The PDK used here is IHP SG13G2 with a modified .lib file: the timing, capacitance and power values were changed, while the .lef, .gds and wire RC files are unchanged. All results below are for the modified .lib, and differ from what the original PDK gives.

[config.mk]
export PLATFORM = ihp-sg13g2
export DESIGN_NAME = frequency_generator
export DESIGN_NICKNAME = d
export VERILOG_FILES = /design/src/rtl/frequency_generator_pkg.sv /design/src/rtl/frequency_generator_serial_divider.sv /design/src/rtl/frequency_generator.sv
export SDC_FILE = /design/constraint.sdc
export NUM_CORES = 1
export LEC_CHECK = 0
export ABC_AREA = 1
export BUFFER_PORTS_ARGS = -buffer_cell sg13g2_buf_2
export CAP_MARGIN = 25
export CORE_ASPECT_RATIO = 0.6
export CORE_UTILIZATION = 35
export CTS_BUF_LIST = sg13g2_buf_4 sg13g2_buf_8
export CTS_CLUSTER_SIZE = 7
export DETAILED_ROUTE_END_ITERATION = 16
export LIB_FILES = /design/modified/sg13g2_stdcell_typ_1p20V_25C.lib
export PLACE_DENSITY = 0.49
export RECOVER_POWER = 50
export SYNTH_ARGS = -nofsm -noshare
export SYNTH_HDL_FRONTEND = slang
export SYNTH_HIERARCHICAL = 1
export SYNTH_SLANG_ARGS = --single-unit
[constraint.sdc]
create_clock -name Clk -period 5.7 [get_ports Clk]
set_input_delay 1.14 -clock Clk [delete_from_list [all_inputs] [get_ports Clk]]
set_output_delay 1.14 -clock Clk [all_outputs]
set_load 0.01 [all_outputs]
[src/rtl/frequency_generator_pkg.sv]
// Shared definitions for the frequency generator: data width, divider
// iteration count and the control FSM state encoding.
package frequency_generator_pkg;

    localparam int DATA_W    = 32;
    localparam int REM_W     = DATA_W + 1;
    localparam int DIV_ITERS = 32;
    localparam int CNT_W     = $clog2(DIV_ITERS);

    typedef enum logic {
        IDLE   = 1'b0,
        DIVIDE = 1'b1
    } state_t;

endpackage

[src/rtl/frequency_generator_serial_divider.sv]
// Unsigned 32/32 restoring divider producing one quotient bit per clock.
// Start loads the operands; the iterations then run on the following
// DIV_ITERS edges. Done is asserted during the cycle of the final
// iteration, and Quotient carries the value that iteration completes.
// A consumer sampling Quotient on the edge where Done is high therefore
// sees the finished result on the same edge the divider goes idle.
module serial_divider
    import frequency_generator_pkg::*;
(
    input  logic              Clk,
    input  logic              Rst_n,
    input  logic              Start,
    input  logic [DATA_W-1:0] Dividend,
    input  logic [DATA_W-1:0] Divisor,
    output logic              Done,
    output logic [DATA_W-1:0] Quotient
);

    logic [REM_W-1:0]  rem;
    logic [DATA_W-1:0] quo;
    logic [DATA_W-1:0] dvs;
    logic [CNT_W-1:0]  count;
    logic              busy;

    logic [REM_W:0]    trial;
    logic              fits;
    logic [REM_W-1:0]  rem_next;
    logic [DATA_W-1:0] quo_next;

    // One restoring step: shift in the next dividend bit, subtract the divisor if it fits
    always_comb begin
        trial    = {rem, quo[DATA_W-1]};
        fits     = (trial >= {2'b00, dvs});
        rem_next = fits ? REM_W'(trial - {2'b00, dvs}) : REM_W'(trial);
        quo_next = {quo[DATA_W-2:0], fits};
        Done     = busy && (count == CNT_W'(DIV_ITERS - 1));
        Quotient = quo_next;
    end

    // Operand capture on Start, then one iteration per clock until the count runs out
    always_ff @(posedge Clk or negedge Rst_n) begin
        if (!Rst_n) begin
            rem   <= '0;
            quo   <= '0;
            dvs   <= '0;
            count <= '0;
            busy  <= 1'b0;
        end else if (Start && !busy) begin
            rem   <= '0;
            quo   <= Dividend;
            dvs   <= Divisor;
            count <= '0;
            busy  <= 1'b1;
        end else if (busy) begin
            rem   <= rem_next;
            quo   <= quo_next;
            count <= count + 1'b1;
            if (Done) begin
                busy <= 1'b0;
            end
        end
    end

endmodule

[src/rtl/frequency_generator.sv]
// Square-wave source: turns a requested frequency in Hz into a half-period
// in clock cycles with a serial divider and drives a 50 % duty signal.
// A new half-period is only adopted while the output is stopped or at the
// instant the output is about to rise, so no partial period is produced.
module frequency_generator
    import frequency_generator_pkg::*;
#(
    parameter int unsigned CLK_HZ = 100_000_000
) (
    input  logic              Clk,
    input  logic              Rst_n,
    input  logic [DATA_W-1:0] Freq,
    input  logic              Load,
    input  logic              Enable,
    output logic              Sig,
    output logic              Tick,
    output logic              Ready,
    output logic              Err
);

    localparam logic [DATA_W-1:0] CLK_WORD = DATA_W'(CLK_HZ);
    localparam logic [DATA_W-1:0] MAX_FREQ = DATA_W'(CLK_HZ / 2);

    state_t            state;
    state_t            state_next;

    logic              freq_valid;
    logic              load_seen;
    logic              load_ok;
    logic [DATA_W-1:0] divisor;

    logic              div_done;
    logic [DATA_W-1:0] div_quotient;

    logic [DATA_W-1:0] pending;
    logic              pending_flag;
    logic [DATA_W-1:0] half_period;
    logic [DATA_W-1:0] half_count;
    logic              running;

    logic              run_cond;
    logic              at_limit;
    logic              rise;
    logic              transfer;

    // Request decode: a load is only looked at while idle; zero and anything above Nyquist are rejected
    always_comb begin
        freq_valid = (Freq != '0) && (Freq <= MAX_FREQ);
        load_seen  = Load && (state == IDLE);
        load_ok    = load_seen && freq_valid;
        divisor    = {Freq[DATA_W-2:0], 1'b0};
    end

    serial_divider u_divider (
        .Clk      (Clk),
        .Rst_n    (Rst_n),
        .Start    (load_ok),
        .Dividend (CLK_WORD),
        .Divisor  (divisor),
        .Done     (div_done),
        .Quotient (div_quotient)
    );

    // Control state register
    always_ff @(posedge Clk or negedge Rst_n) begin
        if (!Rst_n) begin
            state <= IDLE;
        end else begin
            state <= state_next;
        end
    end

    // Next state: leave IDLE on an accepted load, return when the divider finishes
    always_comb begin
        state_next = state;
        case (state)
            IDLE:    if (load_ok)  state_next = DIVIDE;
            DIVIDE:  if (div_done) state_next = IDLE;
            default: state_next = IDLE;
        endcase
    end

    // FSM outputs: loads are accepted only while idle
    always_comb begin
        Ready = (state == IDLE);
    end

    // Error flag follows the verdict of the most recent load seen while idle
    always_ff @(posedge Clk or negedge Rst_n) begin
        if (!Rst_n) begin
            Err <= 1'b0;
        end else if (load_seen) begin
            Err <= !freq_valid;
        end
    end

    // Period boundary detection: the output rises either on a fresh start or at the end of a low phase
    always_comb begin
        run_cond = Enable && (half_period != '0);
        at_limit = (half_count == half_period - 1'b1);
        rise     = run_cond && (!running || (at_limit && !Sig));
        transfer = pending_flag && (!run_cond || rise);
    end

    // Pending result from the divider, held until the output is stopped or about to rise
    always_ff @(posedge Clk or negedge Rst_n) begin
        if (!Rst_n) begin
            pending      <= '0;
            pending_flag <= 1'b0;
        end else if (div_done) begin
            pending      <= div_quotient;
            pending_flag <= 1'b1;
        end else if (transfer) begin
            pending_flag <= 1'b0;
        end
    end

    // Active half-period; zero means nothing has been configured yet
    always_ff @(posedge Clk or negedge Rst_n) begin
        if (!Rst_n) begin
            half_period <= '0;
        end else if (transfer) begin
            half_period <= pending;
        end
    end

    // Half-period counter and registered output: start high on enable, toggle every half-period
    always_ff @(posedge Clk or negedge Rst_n) begin
        if (!Rst_n) begin
            half_count <= '0;
            running    <= 1'b0;
            Sig        <= 1'b0;
            Tick       <= 1'b0;
        end else if (!run_cond) begin
            half_count <= '0;
            running    <= 1'b0;
            Sig        <= 1'b0;
            Tick       <= 1'b0;
        end else if (!running) begin
            half_count <= '0;
            running    <= 1'b1;
            Sig        <= 1'b1;
            Tick       <= 1'b1;
        end else if (at_limit) begin
            half_count <= '0;
            Sig        <= !Sig;
            Tick       <= !Sig;
        end else begin
            half_count <= half_count + 1'b1;
            Tick       <= 1'b0;
        end
    end

endmodule

[ihp-sg13g2_excerpts/config.mk]
# Some lines of ihp-sg13g2/config.mk
# A value set with ?= is a default, which the design's own settings replace.
export DONT_USE_CELLS += \
sg13g2_lgcp_1 \
sg13g2_sighold \
sg13g2_slgcp_1 \
sg13g2_dfrbp_2
export CORE_MARGIN ?= 17.5
export PLACE_DENSITY ?= 0.65
export MIN_ROUTING_LAYER    ?= Metal2
export MAX_ROUTING_LAYER    ?= Metal5
[ihp-sg13g2_excerpts/tech.lef]
# Some lines of ihp-sg13g2/lef/sg13g2_tech.lef
LAYER Metal2
  TYPE ROUTING ;
  DIRECTION VERTICAL ;
  PITCH 0.48 ;
  WIDTH 0.20 ;
END Metal2
LAYER Metal3
  TYPE ROUTING ;
  DIRECTION HORIZONTAL ;
  PITCH 0.42 ;
  WIDTH 0.20 ;
END Metal3
LAYER Metal4
  TYPE ROUTING ;
  DIRECTION VERTICAL ;
  PITCH 0.48 ;
  WIDTH 0.20 ;
END Metal4
LAYER Metal5
  TYPE ROUTING ;
  DIRECTION HORIZONTAL ;
  PITCH 0.42 ;
  WIDTH 0.20 ;
END Metal5
# Some lines of ihp-sg13g2/lef/sg13g2_stdcell.lef
SITE CoreSite
  CLASS CORE ;
  SIZE 0.48 BY 3.78 ;
END CoreSite
[ihp-sg13g2_excerpts/setRC.tcl]
# Some lines of ihp-sg13g2/setRC.tcl
# Resistance in kohm and capacitance in pF, per um of wire. Final timing uses extracted values instead.
set_layer_rc -layer Metal2 -resistance 2.53519E-03 -capacitance 1.69121E-04
set_layer_rc -layer Metal3 -resistance 1.54329E-03 -capacitance 1.82832E-04
set_layer_rc -layer Metal4 -resistance 6.31424E-04 -capacitance 1.66454E-04
set_layer_rc -layer Metal5 -resistance 6.84051E-04 -capacitance 8.57431E-05
set_wire_rc -signal -resistance 2.07259E-03 -capacitance 1.73072E-04
set_wire_rc -clock -resistance 2.48603E-03 -capacitance 1.44812E-04
[ihp-sg13g2_excerpts/modified/cells.lib]
/* Modified .lib (not the original IHP SG13G2 values) */
/* An excerpt, not the whole library; the values are the modified ones that the flow read. It holds,
   for a selection of cell families, the type with the most instances after synthesis of the first
   run. Some cells of the worst setup path after layout of the first run are included. Some of that
   path's arcs have their delay table, with only the index points near the path's slews and loads.
   Further tables are examples, with their first few index points only. Other cells, attributes and
   tables are omitted. */
/* /design/modified/sg13g2_stdcell_typ_1p20V_25C.lib (modified) */
library (sg13g2_stdcell_typ_1p20V_25C) {
  delay_model : table_lookup;
  capacitive_load_unit (1,pf);
  leakage_power_unit : "1pW";
  time_unit : "1ns";
  voltage_unit : "1V";
  input_threshold_pct_fall : 50;
  input_threshold_pct_rise : 50;
  nom_voltage : 1.2;
  output_threshold_pct_fall : 50;
  output_threshold_pct_rise : 50;
  slew_lower_threshold_pct_fall : 20;
  slew_lower_threshold_pct_rise : 20;
  slew_upper_threshold_pct_fall : 80;
  slew_upper_threshold_pct_rise : 80;
  power_lut_template (POWER_7x7ds1) {
    variable_1 : input_transition_time;
    variable_2 : total_output_net_capacitance;
  }
  lu_table_template (TIMING_DELAY_7x7ds1) {
    variable_1 : input_net_transition;
    variable_2 : total_output_net_capacitance;
  }
  power_lut_template (passive_POWER_7x1ds1) {
    variable_1 : input_transition_time;
  }
  cell (sg13g2_a21oi_1) {
    area : 9.072;
    cell_leakage_power : 80.1339;
    pin (Y) {
      direction : "output";
      function : "!((A1*A2)+B1)";
      timing () {
        related_pin : "A1";
        timing_sense : negative_unate;
        timing_type : combinational;
        cell_rise (TIMING_DELAY_7x7ds1) {
          index_1 ("0.0186, 0.0966");
          index_2 ("0.001, 0.0234");
          values ( \
            "0.0497248, 0.189425", \
            "0.0770067, 0.223832" \
          );
        }
      }
    }
    pin (A1) {
      direction : "input";
      capacitance : 0.00379754;
    }
    pin (A2) {
      direction : "input";
      capacitance : 0.00384236;
    }
    pin (B1) {
      direction : "input";
      capacitance : 0.00362665;
    }
  }
  cell (sg13g2_and2_1) {
    area : 9.072;
    cell_leakage_power : 52.2918;
    pin (X) {
      direction : "output";
      function : "(A*B)";
      timing () {
        related_pin : "A";
        timing_sense : positive_unate;
        timing_type : combinational;
        cell_rise (TIMING_DELAY_7x7ds1) {
          index_1 ("0.0186, 0.0966");
          index_2 ("0.001, 0.0234, 0.039");
          values ( \
            "0.0623196, 0.126977, 0.168058", \
            "0.092578, 0.15815, 0.19916" \
          );
        }
      }
    }
    pin (A) {
      direction : "input";
      capacitance : 0.00333075;
    }
    pin (B) {
      direction : "input";
      capacitance : 0.00332232;
    }
  }
  cell (sg13g2_buf_1) {
    area : 7.2576;
    cell_leakage_power : 76.1187;
    pin (X) {
      direction : "output";
      function : "A";
      timing () {
        related_pin : "A";
        timing_sense : positive_unate;
        timing_type : combinational;
        cell_rise (TIMING_DELAY_7x7ds1) {
          index_1 ("0.0966, 0.174, 0.3294");
          index_2 ("0.0234, 0.039, 0.0648");
          values ( \
            "0.191012, 0.24688, 0.338803", \
            "0.218597, 0.274359, 0.366437", \
            "0.259461, 0.315118, 0.40678" \
          );
        }
      }
    }
    pin (A) {
      direction : "input";
      capacitance : 0.00262553;
    }
  }
  cell (sg13g2_dfrbpq_1) {
    area : 48.9888;
    cell_leakage_power : 193.996;
    pin (Q) {
      direction : "output";
      function : "IQ";
      timing () {
        related_pin : "CLK";
        timing_sense : non_unate;
        timing_type : rising_edge;
        cell_fall (TIMING_DELAY_7x7ds1) {
          index_1 ("0.0186, 0.0966");
          index_2 ("0.001, 0.0234");
          values ( \
            "0.220628, 0.299039", \
            "0.274408, 0.353" \
          );
        }
      }
    }
    pin (CLK) {
      direction : "input";
      capacitance : 0.00274198;
      internal_power () {
        rise_power (passive_POWER_7x1ds1) {
          index_1 ("0.0186, 0.0966");
          values ( \
            "0.019111, 0.0184427" \
          );
        }
      }
    }
    pin (D) {
      direction : "input";
      capacitance : 0.00140542;
    }
    pin (RESET_B) {
      direction : "input";
      capacitance : 0.00503579;
    }
    ff (IQ,IQN) {
      clear : "RESET_B'";
      clocked_on : "CLK";
      next_state : "D";
    }
  }
  cell (sg13g2_inv_1) {
    area : 5.4432;
    cell_leakage_power : 25.2013;
    pin (Y) {
      direction : "output";
      function : "!(A)";
      timing () {
        related_pin : "A";
        timing_sense : negative_unate;
        timing_type : combinational;
        cell_rise (TIMING_DELAY_7x7ds1) {
          index_1 ("0.0186, 0.0966, 0.174");
          index_2 ("0.001, 0.0234");
          values ( \
            "0.0162461, 0.0670686", \
            "0.0314684, 0.100629", \
            "0.0390728, 0.127214" \
          );
        }
      }
    }
    pin (A) {
      direction : "input";
      capacitance : 0.00332624;
    }
  }
  cell (sg13g2_mux2_1) {
    area : 18.144;
    cell_leakage_power : 177.364;
    pin (X) {
      direction : "output";
      function : "(!S*A0)+(S*A1)";
      timing () {
        related_pin : "A0";
        timing_sense : positive_unate;
        timing_type : combinational;
        cell_rise (TIMING_DELAY_7x7ds1) {
          index_1 ("0.0186, 0.0966");
          index_2 ("0.001, 0.0234, 0.039");
          values ( \
            "0.0886492, 0.167891, 0.2177", \
            "0.128499, 0.208114, 0.258031" \
          );
        }
      }
    }
    pin (A0) {
      direction : "input";
      capacitance : 0.00364252;
    }
    pin (A1) {
      direction : "input";
      capacitance : 0.00377884;
    }
    pin (S) {
      direction : "input";
      capacitance : 0.00661591;
    }
  }
  cell (sg13g2_nand2_1) {
    area : 7.2576;
    cell_leakage_power : 34.9356;
    pin (Y) {
      direction : "output";
      function : "!(A*B)";
      internal_power () {
        related_pin : "B";
        rise_power (POWER_7x7ds1) {
          index_1 ("0.0186, 0.0966");
          index_2 ("0.001, 0.0234");
          values ( \
            "0.00193733, 0.00208386", \
            "0.00178582, 0.00194866" \
          );
        }
      }
    }
    pin (A) {
      direction : "input";
      capacitance : 0.00274163;
    }
    pin (B) {
      direction : "input";
      capacitance : 0.00282921;
    }
  }
  cell (sg13g2_nand3_1) {
    area : 9.072;
    pin (Y) {
      direction : "output";
      function : "!(A*B*C)";
      timing () {
        related_pin : "A";
        timing_sense : negative_unate;
        timing_type : combinational;
        cell_fall (TIMING_DELAY_7x7ds1) {
          index_1 ("0.0186, 0.0966, 0.174");
          index_2 ("0.001, 0.0234, 0.039");
          values ( \
            "0.0465654, 0.191058, 0.289704", \
            "0.0735858, 0.230106, 0.329314", \
            "0.0907712, 0.267469, 0.36864" \
          );
        }
      }
    }
    pin (A) {
      direction : "input";
      capacitance : 0.00273578;
    }
    pin (B) {
      direction : "input";
      capacitance : 0.00285902;
    }
    pin (C) {
      direction : "input";
      capacitance : 0.00283021;
    }
  }
  cell (sg13g2_nor2_1) {
    area : 7.2576;
    cell_leakage_power : 42.291;
    pin (Y) {
      direction : "output";
      function : "!(A+B)";
      internal_power () {
        related_pin : "B";
        rise_power (POWER_7x7ds1) {
          index_1 ("0.0186, 0.0966");
          index_2 ("0.001, 0.0234, 0.039");
          values ( \
            "0.00261938, 0.0031093, 0.00311224", \
            "0.00252156, 0.00281228, 0.00285393" \
          );
        }
      }
    }
    pin (A) {
      direction : "input";
      capacitance : 0.00425695;
    }
    pin (B) {
      direction : "input";
      capacitance : 0.00408668;
    }
  }
  cell (sg13g2_nor3_1) {
    area : 9.072;
    pin (Y) {
      direction : "output";
      function : "!(A+B+C)";
      timing () {
        related_pin : "C";
        timing_sense : negative_unate;
        timing_type : combinational;
        cell_fall (TIMING_DELAY_7x7ds1) {
          index_1 ("0.174, 0.3294");
          index_2 ("0.001, 0.0234");
          values ( \
            "0.0478482, 0.12303", \
            "0.0601586, 0.16392" \
          );
        }
      }
    }
    pin (A) {
      direction : "input";
      capacitance : 0.00421537;
    }
    pin (B) {
      direction : "input";
      capacitance : 0.00423116;
    }
    pin (C) {
      direction : "input";
      capacitance : 0.00405826;
    }
  }
  cell (sg13g2_o21ai_1) {
    area : 9.072;
    cell_leakage_power : 67.1192;
    pin (Y) {
      direction : "output";
      function : "!((A1+A2)*B1)";
      timing () {
        related_pin : "A1";
        timing_sense : negative_unate;
        timing_type : combinational;
        cell_rise (TIMING_DELAY_7x7ds1) {
          index_1 ("0.0186, 0.0966, 0.174");
          index_2 ("0.001, 0.0234, 0.039");
          values ( \
            "0.0935781, 0.313078, 0.463378", \
            "0.133488, 0.358445, 0.509141", \
            "0.159438, 0.397271, 0.548519" \
          );
        }
      }
    }
    pin (A1) {
      direction : "input";
      capacitance : 0.00465274;
    }
    pin (A2) {
      direction : "input";
      capacitance : 0.00461003;
    }
    pin (B1) {
      direction : "input";
      capacitance : 0.00442929;
    }
  }
  cell (sg13g2_or2_2) {
    area : 10.8864;
    cell_leakage_power : 110.959;
    pin (X) {
      direction : "output";
      function : "(A+B)";
      timing () {
        related_pin : "A";
        timing_sense : positive_unate;
        timing_type : combinational;
        cell_rise (TIMING_DELAY_7x7ds1) {
          index_1 ("0.0186, 0.0966, 0.174");
          index_2 ("0.001, 0.0468, 0.078");
          values ( \
            "0.0818902, 0.16997, 0.223664", \
            "0.13299, 0.222015, 0.275689", \
            "0.167897, 0.259558, 0.313143" \
          );
        }
      }
    }
    pin (A) {
      direction : "input";
      capacitance : 0.00329116;
    }
    pin (B) {
      direction : "input";
      capacitance : 0.00306006;
    }
  }
  cell (sg13g2_tiehi) {
    area : 7.2576;
    cell_leakage_power : 27.2911;
    pin (L_HI) {
      direction : "output";
      function : "1";
    }
  }
  cell (sg13g2_xnor2_1) {
    area : 14.5152;
    cell_leakage_power : 85.6975;
    pin (Y) {
      direction : "output";
      function : "!(A^B)";
      timing () {
        related_pin : "A";
        timing_sense : non_unate;
        timing_type : combinational;
        cell_rise (TIMING_DELAY_7x7ds1) {
          index_1 ("0.0186, 0.0966, 0.174");
          index_2 ("0.001, 0.0234");
          values ( \
            "0.0592917, 0.203192", \
            "0.0893122, 0.238255", \
            "0.107961, 0.26854" \
          );
        }
      }
    }
    pin (A) {
      direction : "input";
      capacitance : 0.00607153;
    }
    pin (B) {
      direction : "input";
      capacitance : 0.00549537;
    }
  }
}
Results with the modified .lib:
==> Use of the excerpt's cells after synthesis of the first run <==
{ "synth_cells_by_type": {"columns": ["cell_type", "count", "area_um2"], "rows": [
  ["nor2_1", 321, 2329.7],
  ["dfrbpq_1", 205, 10042.7],
  ["nand2_1", 183, 1328.1],
  ["inv_1", 165, 898.1],
  ["nor3_1", 105, 952.6],
  ["buf_1", 60, 435.5],
  ["a21oi_1", 57, 517.1],
  ["nand3_1", 51, 462.7],
  ["mux2_1", 43, 780.2],
  ["xnor2_1", 35, 508.0],
  ["o21ai_1", 5, 45.4],
  ["or2_2", 3, 32.7],
  ["and2_1", 1, 9.1],
  ["tiehi", 1, 7.3],
  ["types not in the excerpt (24)", 310, 3781.2],
  ["total", 1545, 22130.2]
]} }

==> Cell delays on the worst setup path of the routed design of the first run <==
With extracted wires. A load is pins plus wire; the timer also models wire resistance, so a delay can differ from the table's value at that load.
{ "layout_path_start": {"path_kind": "reg-to-reg", "launch_clock_arrival_ns": 0.4089} }
{ "layout_path_arcs": {"columns": ["cell_type", "pins", "edge_in_out", "input_wire_delay_ns", "input_transition_ns", "fanout", "load_pF", "arc_delay_ns"], "rows": [
  ["dfrbpq_1", "CLK -> Q", "rise -> fall", 0.0000, 0.0387, 4, 0.0220, 0.3079],
  ["nor2_2", "A -> Y", "fall -> rise", 0.0002, 0.1073, 3, 0.0129, 0.0837],
  ["nand3_1", "A -> Y", "rise -> fall", 0.0001, 0.0645, 2, 0.0135, 0.1471],
  ["nor3_2", "C -> Y", "fall -> rise", 0.0002, 0.1425, 4, 0.0197, 0.1353],
  ["nand3_1", "A -> Y", "rise -> fall", 0.0001, 0.1322, 2, 0.0140, 0.1775],
  ["nor3_2", "C -> Y", "fall -> rise", 0.0001, 0.1563, 3, 0.0137, 0.1146],
  ["nand3_1", "A -> Y", "rise -> fall", 0.0001, 0.1067, 6, 0.0322, 0.2908],
  ["nor3_2", "C -> Y", "fall -> rise", 0.0006, 0.2980, 2, 0.0136, 0.1368],
  ["nand3_1", "A -> Y", "rise -> fall", 0.0002, 0.1212, 2, 0.0128, 0.1649],
  ["nor3_2", "C -> Y", "fall -> rise", 0.0002, 0.1448, 3, 0.0117, 0.1046],
  ["nand3_1", "A -> Y", "rise -> fall", 0.0001, 0.0970, 5, 0.0252, 0.2415],
  ["nor3_2", "C -> Y", "fall -> rise", 0.0003, 0.2381, 7, 0.0341, 0.2156],
  ["(+3 left out)", null, null, null, null, null, null, null],
  ["nor2_1", "B -> Y", "fall -> rise", 0.0000, 0.0422, 1, 0.0069, 0.0628],
  ["nor2b_1", "A -> Y", "rise -> fall", 0.0001, 0.0625, 1, 0.0059, 0.0386],
  ["nor2_1", "B -> Y", "fall -> rise", 0.0000, 0.0266, 1, 0.0086, 0.0664],
  ["nor3_2", "A -> Y", "rise -> fall", 0.0000, 0.0701, 1, 0.0047, 0.0413],
  ["nor2b_1", "A -> Y", "fall -> rise", 0.0000, 0.0262, 2, 0.0129, 0.0870],
  ["nor2b_2", "A -> Y", "rise -> fall", 0.0001, 0.0972, 3, 0.0152, 0.0521],
  ["nor2b_2", "A -> Y", "fall -> rise", 0.0001, 0.0355, 6, 0.0415, 0.1258],
  ["buf_1", "A -> X", "rise -> rise", 0.0014, 0.1478, 8, 0.0403, 0.2694],
  ["buf_1", "A -> X", "rise -> rise", 0.0006, 0.2170, 8, 0.0388, 0.2846],
  ["buf_1", "A -> X", "rise -> rise", 0.0006, 0.2098, 8, 0.0446, 0.3032],
  ["nor3_1", "C -> Y", "rise -> fall", 0.0004, 0.2396, 1, 0.0059, 0.0722],
  ["nor2_1", "A -> Y", "fall -> rise", 0.0000, 0.0575, 1, 0.0028, 0.0519]
]} }
{ "layout_capture": {"arrival_ns": 4.5480, "required_time_ns": 5.9432, "slack_ns": 1.3952} }

Results with the modified .lib:
==> flow_summary.toml, run 1 <==
[outcome]
outcome = "finished clean"

[clock_network]
cts_root_buf = "buf_8"
ctsHoldBuffers = 0
clk_pin_slew_ns = 0.04
postCtsSetupRepairBufs = 0
cts_resized = 0
cts.path.max_buffers = 3
htreeDepth = 3
cts_sinks = 205
cts_tree = "built"
clock_latency_ns = 0.42
cts-buffers-inserted = 39

[route]
vias = 9373
ant_nets = 0
via_per_inst = 5.62
wl_per_cell_microns = 23.4
wl_mm = 39.1
drt_iter0_drc = 225
dr.pass1.iters = 5
drcViolationCount = 0

[layout]
layout_commonest_cell = "nor2_1"
layout.nets = 1703
drive_gt1_share_pct = 15.0
area_growth_pct = 5.88
fillerInstances = 4060
seq_area_sq_um = 10000
final_cell_mix = "nor2_1 (321), dfrbpq_1 (205), nand2_1 (183), inv_1 (165), nor3_1 (105)"
multi_input_comb_area_sq_um = 10200
antenna_cells = 0

[critical_path]
endpoint = "half_period[5]$_DFFE_PN0P_"
end_kind = "register"
critical_path.max_fanout = 8
rr_endpoint = "half_period[5]$_DFFE_PN0P_"
worstPathArrival_ns = 4.55
max_stage_delay_ns = 0.36
r2r-start = "half_period[1]$_DFFE_PN0P_"
cp-start-kind = "register"
crit_required_ns = 5.94
crit_type = "register to register"
r2r_cells = 26
ff2ff_setup_slack_ns = 1.40
critPathSlowestCell = "nand3_1"
crit_start = "half_period[1]$_DFFE_PN0P_"

[synthesis]
ys_warn_count = 4
synthMuxAreaShare_pct = 3.62
synth-seq-area-share_pct = 45.4
synth_comb_area_leader = "simple AND/OR/NAND/NOR gates"
synth_compound_area_share_pct = 3.07
syn_area_sq_um = 22100
synth_xor_area_share_pct = 2.62
postSynthCellCount = 1545
synthSimpleGateAreaFrac_pct = 36.7
synth_cell_type_count = 38
synth_area_per_cell_sq_um = 14.3
ys_seq_elements = 205

[global_routing]
grt_usage_pct = 6.50
grt_pass1_wl_mm = 64.4
grt_start_max_net_pins = 9
grt_pass1_vias = 10300
globalRoute.totalOverflow = 0
antenna_found_initial = 0

[sta]
timing.hold.ws_ns = 0.410
period_share_pct = 75.5
totalNegativeSetupSlack_ns = 0
setup_viol = 0
clock-skew-final_ns = 0.0170
drv_fanout = 0
layout_min_cycle_time_ns = 4.30
max-slew-margin-rel_pct = 82.5
fmax_ghz = 0.232
hold_viol = 0
worst-slew-pin-transition_ns = 0.440
slew_viol_final = 0
grt_setup_unrepaired = "false"

[power]
p_leak_nw = 1190
p_per_area_nw_per_um2 = 337
peakVddDrop_mv = 4.63

[die]
die_h_microns = 230
tap_cells = 0
die_w_microns = 360
rows = 51
design.core.area_sq_um = 62500
die_area_sq_um = 82600
start_util_pct = 35.4
pin_count = 40

[placement]
hpwl_mm = 30.5
portBuffers = 39
gp_congestion = 0.436

[hold_path]
hold_path_class = "register to register"

[flow_run]
drv_cap = 0
[registers in the layout (all words and copies together), names as in the netlist]
| register | cells |
|---|---|
| running | 1 |
| state | 1 |
| u_divider/count | 5 |
| pending_flag | 1 |
| Tick | 1 |
| u_divider/dvs | 32 |
| half_period | 32 |
| Sig | 1 |
| pending | 32 |
| half_count | 32 |
| Err | 1 |
| u_divider/quo | 32 |
| u_divider/busy | 1 |
| u_divider/rem | 33 |
[layout make-up]
cell class	instances	area share (%)
multi-input cells	1083	43.5
tie cells	33	1.02
inverters	172	4.10
flip-flops and latches	205	42.9
clock inverters	1	0.0465
repair buffers	133	4.38
clock buffers	41	4.13
[worst max-delay path: cells and delay by family (launching register included)]
| kind | cells | cell delay, ns |
|---|---|---|
| buffers and inverters | 3 | 0.85 |
| DFF | 1 | 0.31 |
| and+or+nand+nor | 23 | 2.97 |
[power breakdown]
part	switching, W	internal, W	total [W]
sequential	0.000259	0.00449	0.00475
combinational	0.00112	0.000986	0.00211
clock	0.000420	0.000630	0.00105
[cell usage after synthesis]
cell	n	area, sq um
a21o_1	5	63.5
a21oi_1	57	517
a21oi_2	2	29.0
a221oi_1	1	14.5
a22oi_1	1	10.8
and2_1	1	9.07
buf_1	60	435
buf_16	4	181
buf_2	7	63.5
buf_4	4	58.1
buf_8	8	189
dfrbpq_1	205	10000
inv_1	165	898
inv_2	4	29.0
inv_4	3	32.7
mux2_1	43	780
mux2_2	1	20.0
nand2_1	183	1330
nand2_2	18	196
nand2b_1	14	127
nand2b_2	1	14.5
nand3_1	51	463
nand3b_1	2	25.4
nand4_1	7	76.2
nor2_1	321	2330
nor2_2	62	675
nor2b_1	65	590
nor2b_2	46	584
nor3_1	105	953
nor3_2	35	572
nor4_1	13	142
o21ai_1	5	45.4
or2_1	1	9.07
or2_2	3	32.7
tiehi	1	7.26
tielo	1	7.26
xnor2_1	35	508
xor2_1	5	72.6
[stage by stage]
| step | utilization [%] | total power (W) | cells | instance area [sq um] | worst slack, ns |
|---|---|---|---|---|---|
| after floorplan | - | 0.00660 | 1576 | 22400 | 2.62 |
| after global placement | 36.0 | 0.00690 | 1626 | 22500 | 1.50 |
| after detailed placement | 36.0 | 0.00691 | 1626 | 22500 | 1.37 |
| after CTS | 37.5 | 0.00795 | 1668 | 23400 | 1.34 |
| after global routing | 37.5 | 0.00827 | 1668 | 23400 | 0.829 |
| final | 37.5 | 0.00790 | 1668 | 23400 | 1.40 |
[how the worst min path moves through the flow]
stage,depth (start not counted),start,endpoint
global route,2,u_divider/dvs[9]$_DFFE_PN0P_,u_divider/dvs[9]$_DFFE_PN0P_
floorplan,2,u_divider/dvs[20]$_DFFE_PN0P_,u_divider/dvs[20]$_DFFE_PN0P_
global placement,2,u_divider/rem[26]$_DFFE_PN0P_,u_divider/rem[26]$_DFFE_PN0P_
detailed placement,2,half_count[18]$_DFF_PN0_,half_count[18]$_DFF_PN0_
CTS,2,half_count[18]$_DFF_PN0_,half_count[18]$_DFF_PN0_
finish,2,half_count[18]$_DFF_PN0_,half_count[18]$_DFF_PN0_
[logic make-up after synthesis]
logic type             after synthesis
AND/OR/NAND/NOR                    928
buffers and inverters              255
flip-flops                         205
AO/OA/AOI/OAI                       71
multiplexers                        44
XOR/XNOR                            40
other                                2
[metal layers]
layer   vias up  GRT usage, %  wire length (microns)
Metal1     5197             -                      -
Metal3       28          13.1                  21300
Metal4        0             0                     95
Metal5        -             0                      0
Metal2     4148          12.8                  17700
(Power assumes the default switching activity.)
==> run 2: changes to the inputs <==
==> constraint.sdc (replaced) <==
create_clock -name Clk -period 4.2 [get_ports Clk]
set_input_delay 0.84 -clock Clk [delete_from_list [all_inputs] [get_ports Clk]]
set_output_delay 0.84 -clock Clk [all_outputs]
set_load 0.01 [all_outputs]
Results with the modified .lib:
==> flow_summary.toml, run 2 (synthesis gave the netlist of run 1 again) <==
[outcome]
outcome = "finished clean"

[die]
die_w_microns = 360
start_util_pct = 35.4
tap_cells = 0
die_h_microns = 230
rows = 51
design.core.area_sq_um = 62500
pin_count = 40
die_area_sq_um = 82600

[power]
pwr-share-comb_pct = 26.7
clockPowerShare_pct = 13.1
internal_power_w = 0.00829
peakVddDrop_mv = 34.2
p_sw_share_pct = 22.5
p_leak_nw = 1190
p_per_area_nw_per_um2 = 455
p_sw_w = 0.00241
power.share.sequential_pct = 60.1

[clock_network]
cts_sinks = 205
clk_pin_slew_ns = 0.04
cts-buffers-inserted = 39
cts_resized = 0
ctsHoldBuffers = 0
clock_latency_ns = 0.40
postCtsSetupRepairBufs = 0
htreeDepth = 3
cts.path.max_buffers = 3
cts_tree = "built"
cts_root_buf = "buf_8"

[critical_path]
cp_common_cell = "nor3_2"
crit_buf_inv = 3
end_kind = "register"
max_stage_delay_ns = 0.30
critPathSlowestCell = "dfrbpq_1"
crit_start = "half_period[1]$_DFFE_PN0P_"
endpoint = "half_period[3]$_DFFE_PN0P_"
r2r-start = "half_period[1]$_DFFE_PN0P_"
cp_num_cells = 26
critical_path.max_fanout = 8
cp-start-kind = "register"
r2r_cells = 26
crit_required_ns = 4.42
worstPathArrival_ns = 3.93
crit_family = "simple AND/OR/NAND/NOR gates"
crit_type = "register to register"
rr_endpoint = "half_period[3]$_DFFE_PN0P_"
ff2ff_setup_slack_ns = 0.49

[layout]
fillerInstances = 4069
top_register = "u_divider/rem"
seq_area_sq_um = 10000
layout_commonest_cell = "nor2_1"
stdcell_count = 1673
area_growth_pct = 6.23
layout.nets = 1708
largest_reg_flops = 33
antenna_cells = 0
drive_gt1_share_pct = 15.5
final_cell_mix = "nor2_1 (321), dfrbpq_1 (205), nand2_1 (183), inv_1 (165), nor3_1 (105)"
multi_input_comb_area_sq_um = 10200

[placement]
gp_congestion = 0.436
place_inst = 1631
portBuffers = 39
hpwl_mm = 30.4

[global_routing]
globalRoute.totalOverflow = 0
antenna_found_initial = 0
grt_pass1_vias = 10200
grt_usage_pct = 6.33
grt_pass1_wl_mm = 62.9
grt_start_max_net_pins = 9

[route]
ant_nets = 0
vias = 9366
wl_mm = 38.5
wl_per_cell_microns = 23.0
drt_iter0_drc = 266
dr.pass1.iters = 4
via_per_inst = 5.60
drcViolationCount = 0

[sta]
period_share_pct = 88.4
totalNegativeSetupSlack_ns = 0
clock-skew-final_ns = 0.00860
grt_setup_unrepaired = "false"
worst-slew-pin-transition_ns = 0.451
setup_viol = 0
hold_viol = 0
drv_fanout = 0
slew_viol_final = 0
fmax_ghz = 0.269
timing.hold.ws_ns = 0.403
layout_min_cycle_time_ns = 3.71
max-slew-margin-rel_pct = 82.0

[flow_run]
drv_cap = 0

[hold_path]
hold_path_class = "register to register"
hold_depth = 2
## run 2: cell types whose count changed in the layout (fill, tap and decap cells not counted)
| cell | before | now |
|---|---|---|
| buf_1 | 100 | 96 |
| buf_4 | 0 | 2 |
| buf_2 | 33 | 39 |
| buf_8 | 41 | 42 |
## run 2: how the worst min path moves through the flow
stage | from | end
6_report | u_divider/rem[26]$_DFFE_PN0P_ | u_divider/rem[26]$_DFFE_PN0P_
5_1_grt | u_divider/rem[26]$_DFFE_PN0P_ | u_divider/rem[26]$_DFFE_PN0P_
4_1_cts | u_divider/rem[26]$_DFFE_PN0P_ | u_divider/rem[26]$_DFFE_PN0P_
3_5_place_dp | u_divider/rem[26]$_DFFE_PN0P_ | u_divider/rem[26]$_DFFE_PN0P_
3_3_place_gp | u_divider/rem[26]$_DFFE_PN0P_ | u_divider/rem[26]$_DFFE_PN0P_
2_1_floorplan | u_divider/dvs[20]$_DFFE_PN0P_ | u_divider/dvs[20]$_DFFE_PN0P_
## run 2: worst reg2reg max path, delay by kind of cell (launching register included)
family,cells,stage delay (ns)
AND/OR/NAND/NOR,23,2.53
buffers and inverters,3,0.71
flip-flops,1,0.30
## run 2: metal layers
metal   wire length [microns]  part of all wire [%]  global-route usage, %  up-vias
Metal2                  17300                    45                   12.4     4118
Metal3                  21100                    55                   12.8       38
Metal1                      -                     -                      -     5210
Metal5                      0                     0                      0        -
Metal4                    177                  0.46                      0        0
## run 2: power by group through the flow
| stage | clock network [W] | registers (W) | logic [W] |
|---|---|---|---|
| after global placement | 0 | 0.00651 | 0.00286 |
| after detailed placement | 0 | 0.00650 | 0.00288 |
| after global routing | 0.00152 | 0.00650 | 0.00318 |
| after floorplan | 0 | 0.00638 | 0.00258 |
| final | 0.00141 | 0.00644 | 0.00286 |
| after CTS | 0.00144 | 0.00645 | 0.00289 |
## run 2: cell type report
cell class,instances,area share [%]
multi-input cells,1083,43.3
flip-flops and latches,205,42.7
repair buffers,138,4.69
clock buffers,41,4.11
inverters,172,4.08
tie cells,33,1.02
clock inverters,1,0.0463
## run 2: per-stage QoR
| stage | worst slack, ns | power (W) | instance area, sq um | utilization, % |
|---|---|---|---|---|
| 2_1_floorplan | 1.12 | 0.00896 | 22400 | - |
| 3_3_place_gp | 0.552 | 0.00937 | 22500 | 36.1 |
| 3_5_place_dp | 0.469 | 0.00938 | 22500 | 36.1 |
| 4_1_cts | 0.450 | 0.0108 | 23500 | 37.7 |
| 5_1_grt | 0.0739 | 0.0112 | 23500 | 37.6 |
| 6_report | 0.489 | 0.0107 | 23500 | 37.6 |
==> run 3: changes to the inputs <==
--- a/config.mk
+++ b/config.mk
@@ -15,7 +15,6 @@
 export DETAILED_ROUTE_END_ITERATION = 16
 export LIB_FILES = /design/modified/sg13g2_stdcell_typ_1p20V_25C.lib
 export PLACE_DENSITY = 0.49
-export RECOVER_POWER = 50
 export SYNTH_ARGS = -nofsm -noshare
 export SYNTH_HDL_FRONTEND = slang
 export SYNTH_HIERARCHICAL = 1
Results with the modified .lib:
==> flow_summary.toml, run 3 (synthesis gave the netlist of run 1 again) <==
[route]
wl_per_cell_microns = 23.0
ant_nets = 0
dr.pass1.iters = 4
drcViolationCount = 0
vias = 9342
wl_mm = 38.5
drt_iter0_drc = 265
via_per_inst = 5.58

[layout]
final_cell_mix = "nor2_1 (321), dfrbpq_1 (205), nand2_1 (183), inv_1 (165), nor3_1 (105)"
multi_input_comb_area_sq_um = 10200
fillerInstances = 4067
layout.nets = 1708
utilization_pct = 37.7
seq_area_sq_um = 10000
drive_gt1_share_pct = 16.1
area_growth_pct = 6.31
largest_reg_flops = 33
antenna_cells = 0
top_register = "u_divider/rem"
layout_commonest_cell = "nor2_1"

[sta]
timing.hold.ws_ns = 0.403
drv_fanout = 0
setup_slack_ns = 0.479
grt_setup_unrepaired = "false"
totalNegativeSetupSlack_ns = 0
setup_viol = 0
max-slew-margin-rel_pct = 82.0
period_share_pct = 88.6
worst-slew-pin-transition_ns = 0.451
clock-skew-final_ns = 0.00856
fmax_ghz = 0.269
slew_viol_final = 0
layout_min_cycle_time_ns = 3.72
hold_viol = 0

[critical_path]
crit_family = "simple AND/OR/NAND/NOR gates"
cp_num_cells = 26
cp_common_cell = "nor3_2"
endpoint = "half_period[3]$_DFFE_PN0P_"
worstPathArrival_ns = 3.94
crit_type = "register to register"
max_stage_delay_ns = 0.31
end_kind = "register"
critPathSlowestCell = "dfrbpq_1"
ff2ff_setup_slack_ns = 0.48
critical_path.max_fanout = 8
rr_endpoint = "half_period[3]$_DFFE_PN0P_"
r2r_cells = 26
r2r-start = "half_period[1]$_DFFE_PN0P_"
crit_required_ns = 4.42
cp-start-kind = "register"
crit_start = "half_period[1]$_DFFE_PN0P_"
crit_buf_inv = 3

[placement]
portBuffers = 39
hpwl_mm = 30.4
post-place-ws_ns = 0.469
gp_congestion = 0.436

[die]
rows = 51
die_h_microns = 230
die_w_microns = 360
die_area_sq_um = 82600
pin_count = 40
design.core.area_sq_um = 62500
start_util_pct = 35.4
tap_cells = 0

[power]
p_sw_share_pct = 22.6
p_sw_w = 0.00242
power.share.sequential_pct = 60.1
internal_power_w = 0.00829
p_per_area_nw_per_um2 = 455
peakVddDrop_mv = 34.2
clockPowerShare_pct = 13.1
total_power_w = 0.0107
pwr-share-comb_pct = 26.7
p_leak_nw = 1190

[clock_network]
clock_latency_ns = 0.40
cts.path.max_buffers = 3
ctsHoldBuffers = 0
postCtsSetupRepairBufs = 0
cts-buffers-inserted = 39
htreeDepth = 3
cts_tree = "built"
cts_resized = 0
cts_sinks = 205
clk_pin_slew_ns = 0.04
cts_root_buf = "buf_8"

[flow_run]
drv_cap = 0

[global_routing]
grt_pass1_wl_mm = 62.9
antenna_found_initial = 0
globalRoute.totalOverflow = 0
grt_pass1_vias = 10200
grt_usage_pct = 6.33
grt_start_max_net_pins = 9

[outcome]
outcome = "finished clean"

[hold_path]
hold_path_class = "register to register"
## run 3: worst reg2reg max path, stage by stage, from the launching register on
cell	delay [ns]
dfrbpq_1	0.31
nor2_2	0.09
nand3_1	0.15
nor3_2	0.14
nand3_1	0.17
nor3_2	0.12
nand3_1	0.17
nor3_2	0.11
nand3_1	0.18
nor3_2	0.11
nand3_1	0.25
nor3_2	0.11
buf_1	0.20
nand2_1	0.14
nor3_2	0.11
nand2_1	0.07
nand2b_1	0.05
nand2_1	0.06
nand3_1	0.07
nor3_2	0.03
nor2b_1	0.09
nor2b_2	0.05
nor2b_2	0.14
buf_2	0.23
buf_1	0.28
nor3_1	0.07
nor2_1	0.06
## run 3: metal layers
layer | track usage (%) | part of all wire (%) | wire length [microns]
Metal2 | 12.4 | 45 | 17300
Metal5 | 0 | 0 | 0
Metal4 | 0 | 0.33 | 126
Metal3 | 12.8 | 55 | 21100
## run 3: stage by stage
step	instances	area, sq um
5_1_grt	1673	23500
3_5_place_dp	1631	22500
4_1_cts	1673	23500
2_1_floorplan	1576	22400
6_report	1673	23500
3_3_place_gp	1631	22500
## run 3: area by class of cell
class	count	area share, %
Clock buffer	41	4.11
Clock inverter	1	0.0463
Inverter	172	4.08
Multi-Input combinational cell	1083	43.3
Sequential cell	205	42.7
Tie cell	33	1.02
Timing Repair Buffer	138	4.77
## run 3: worst min path at each step
stage / from / end / slack (ns) / cells after the start
4_1_cts: u_divider/rem[26]$_DFFE_PN0P_ / u_divider/rem[26]$_DFFE_PN0P_ / 0.40 / 2
3_3_place_gp: u_divider/rem[26]$_DFFE_PN0P_ / u_divider/rem[26]$_DFFE_PN0P_ / 0.38 / 2
5_1_grt: u_divider/rem[26]$_DFFE_PN0P_ / u_divider/rem[26]$_DFFE_PN0P_ / 0.43 / 2
6_report: u_divider/rem[26]$_DFFE_PN0P_ / u_divider/rem[26]$_DFFE_PN0P_ / 0.40 / 2
2_1_floorplan: u_divider/dvs[20]$_DFFE_PN0P_ / u_divider/dvs[20]$_DFFE_PN0P_ / 0.36 / 2
3_5_place_dp: u_divider/rem[26]$_DFFE_PN0P_ / u_divider/rem[26]$_DFFE_PN0P_ / 0.39 / 2
## run 3: power by group through the flow
stage	combinational [W]	sequential [W]	clock, W
detailed placement	0.00288	0.00650	0
global placement	0.00286	0.00651	0
floorplan	0.00258	0.00638	0
finish	0.00286	0.00644	0.00141
CTS	0.00289	0.00645	0.00144
global route	0.00318	0.00650	0.00152
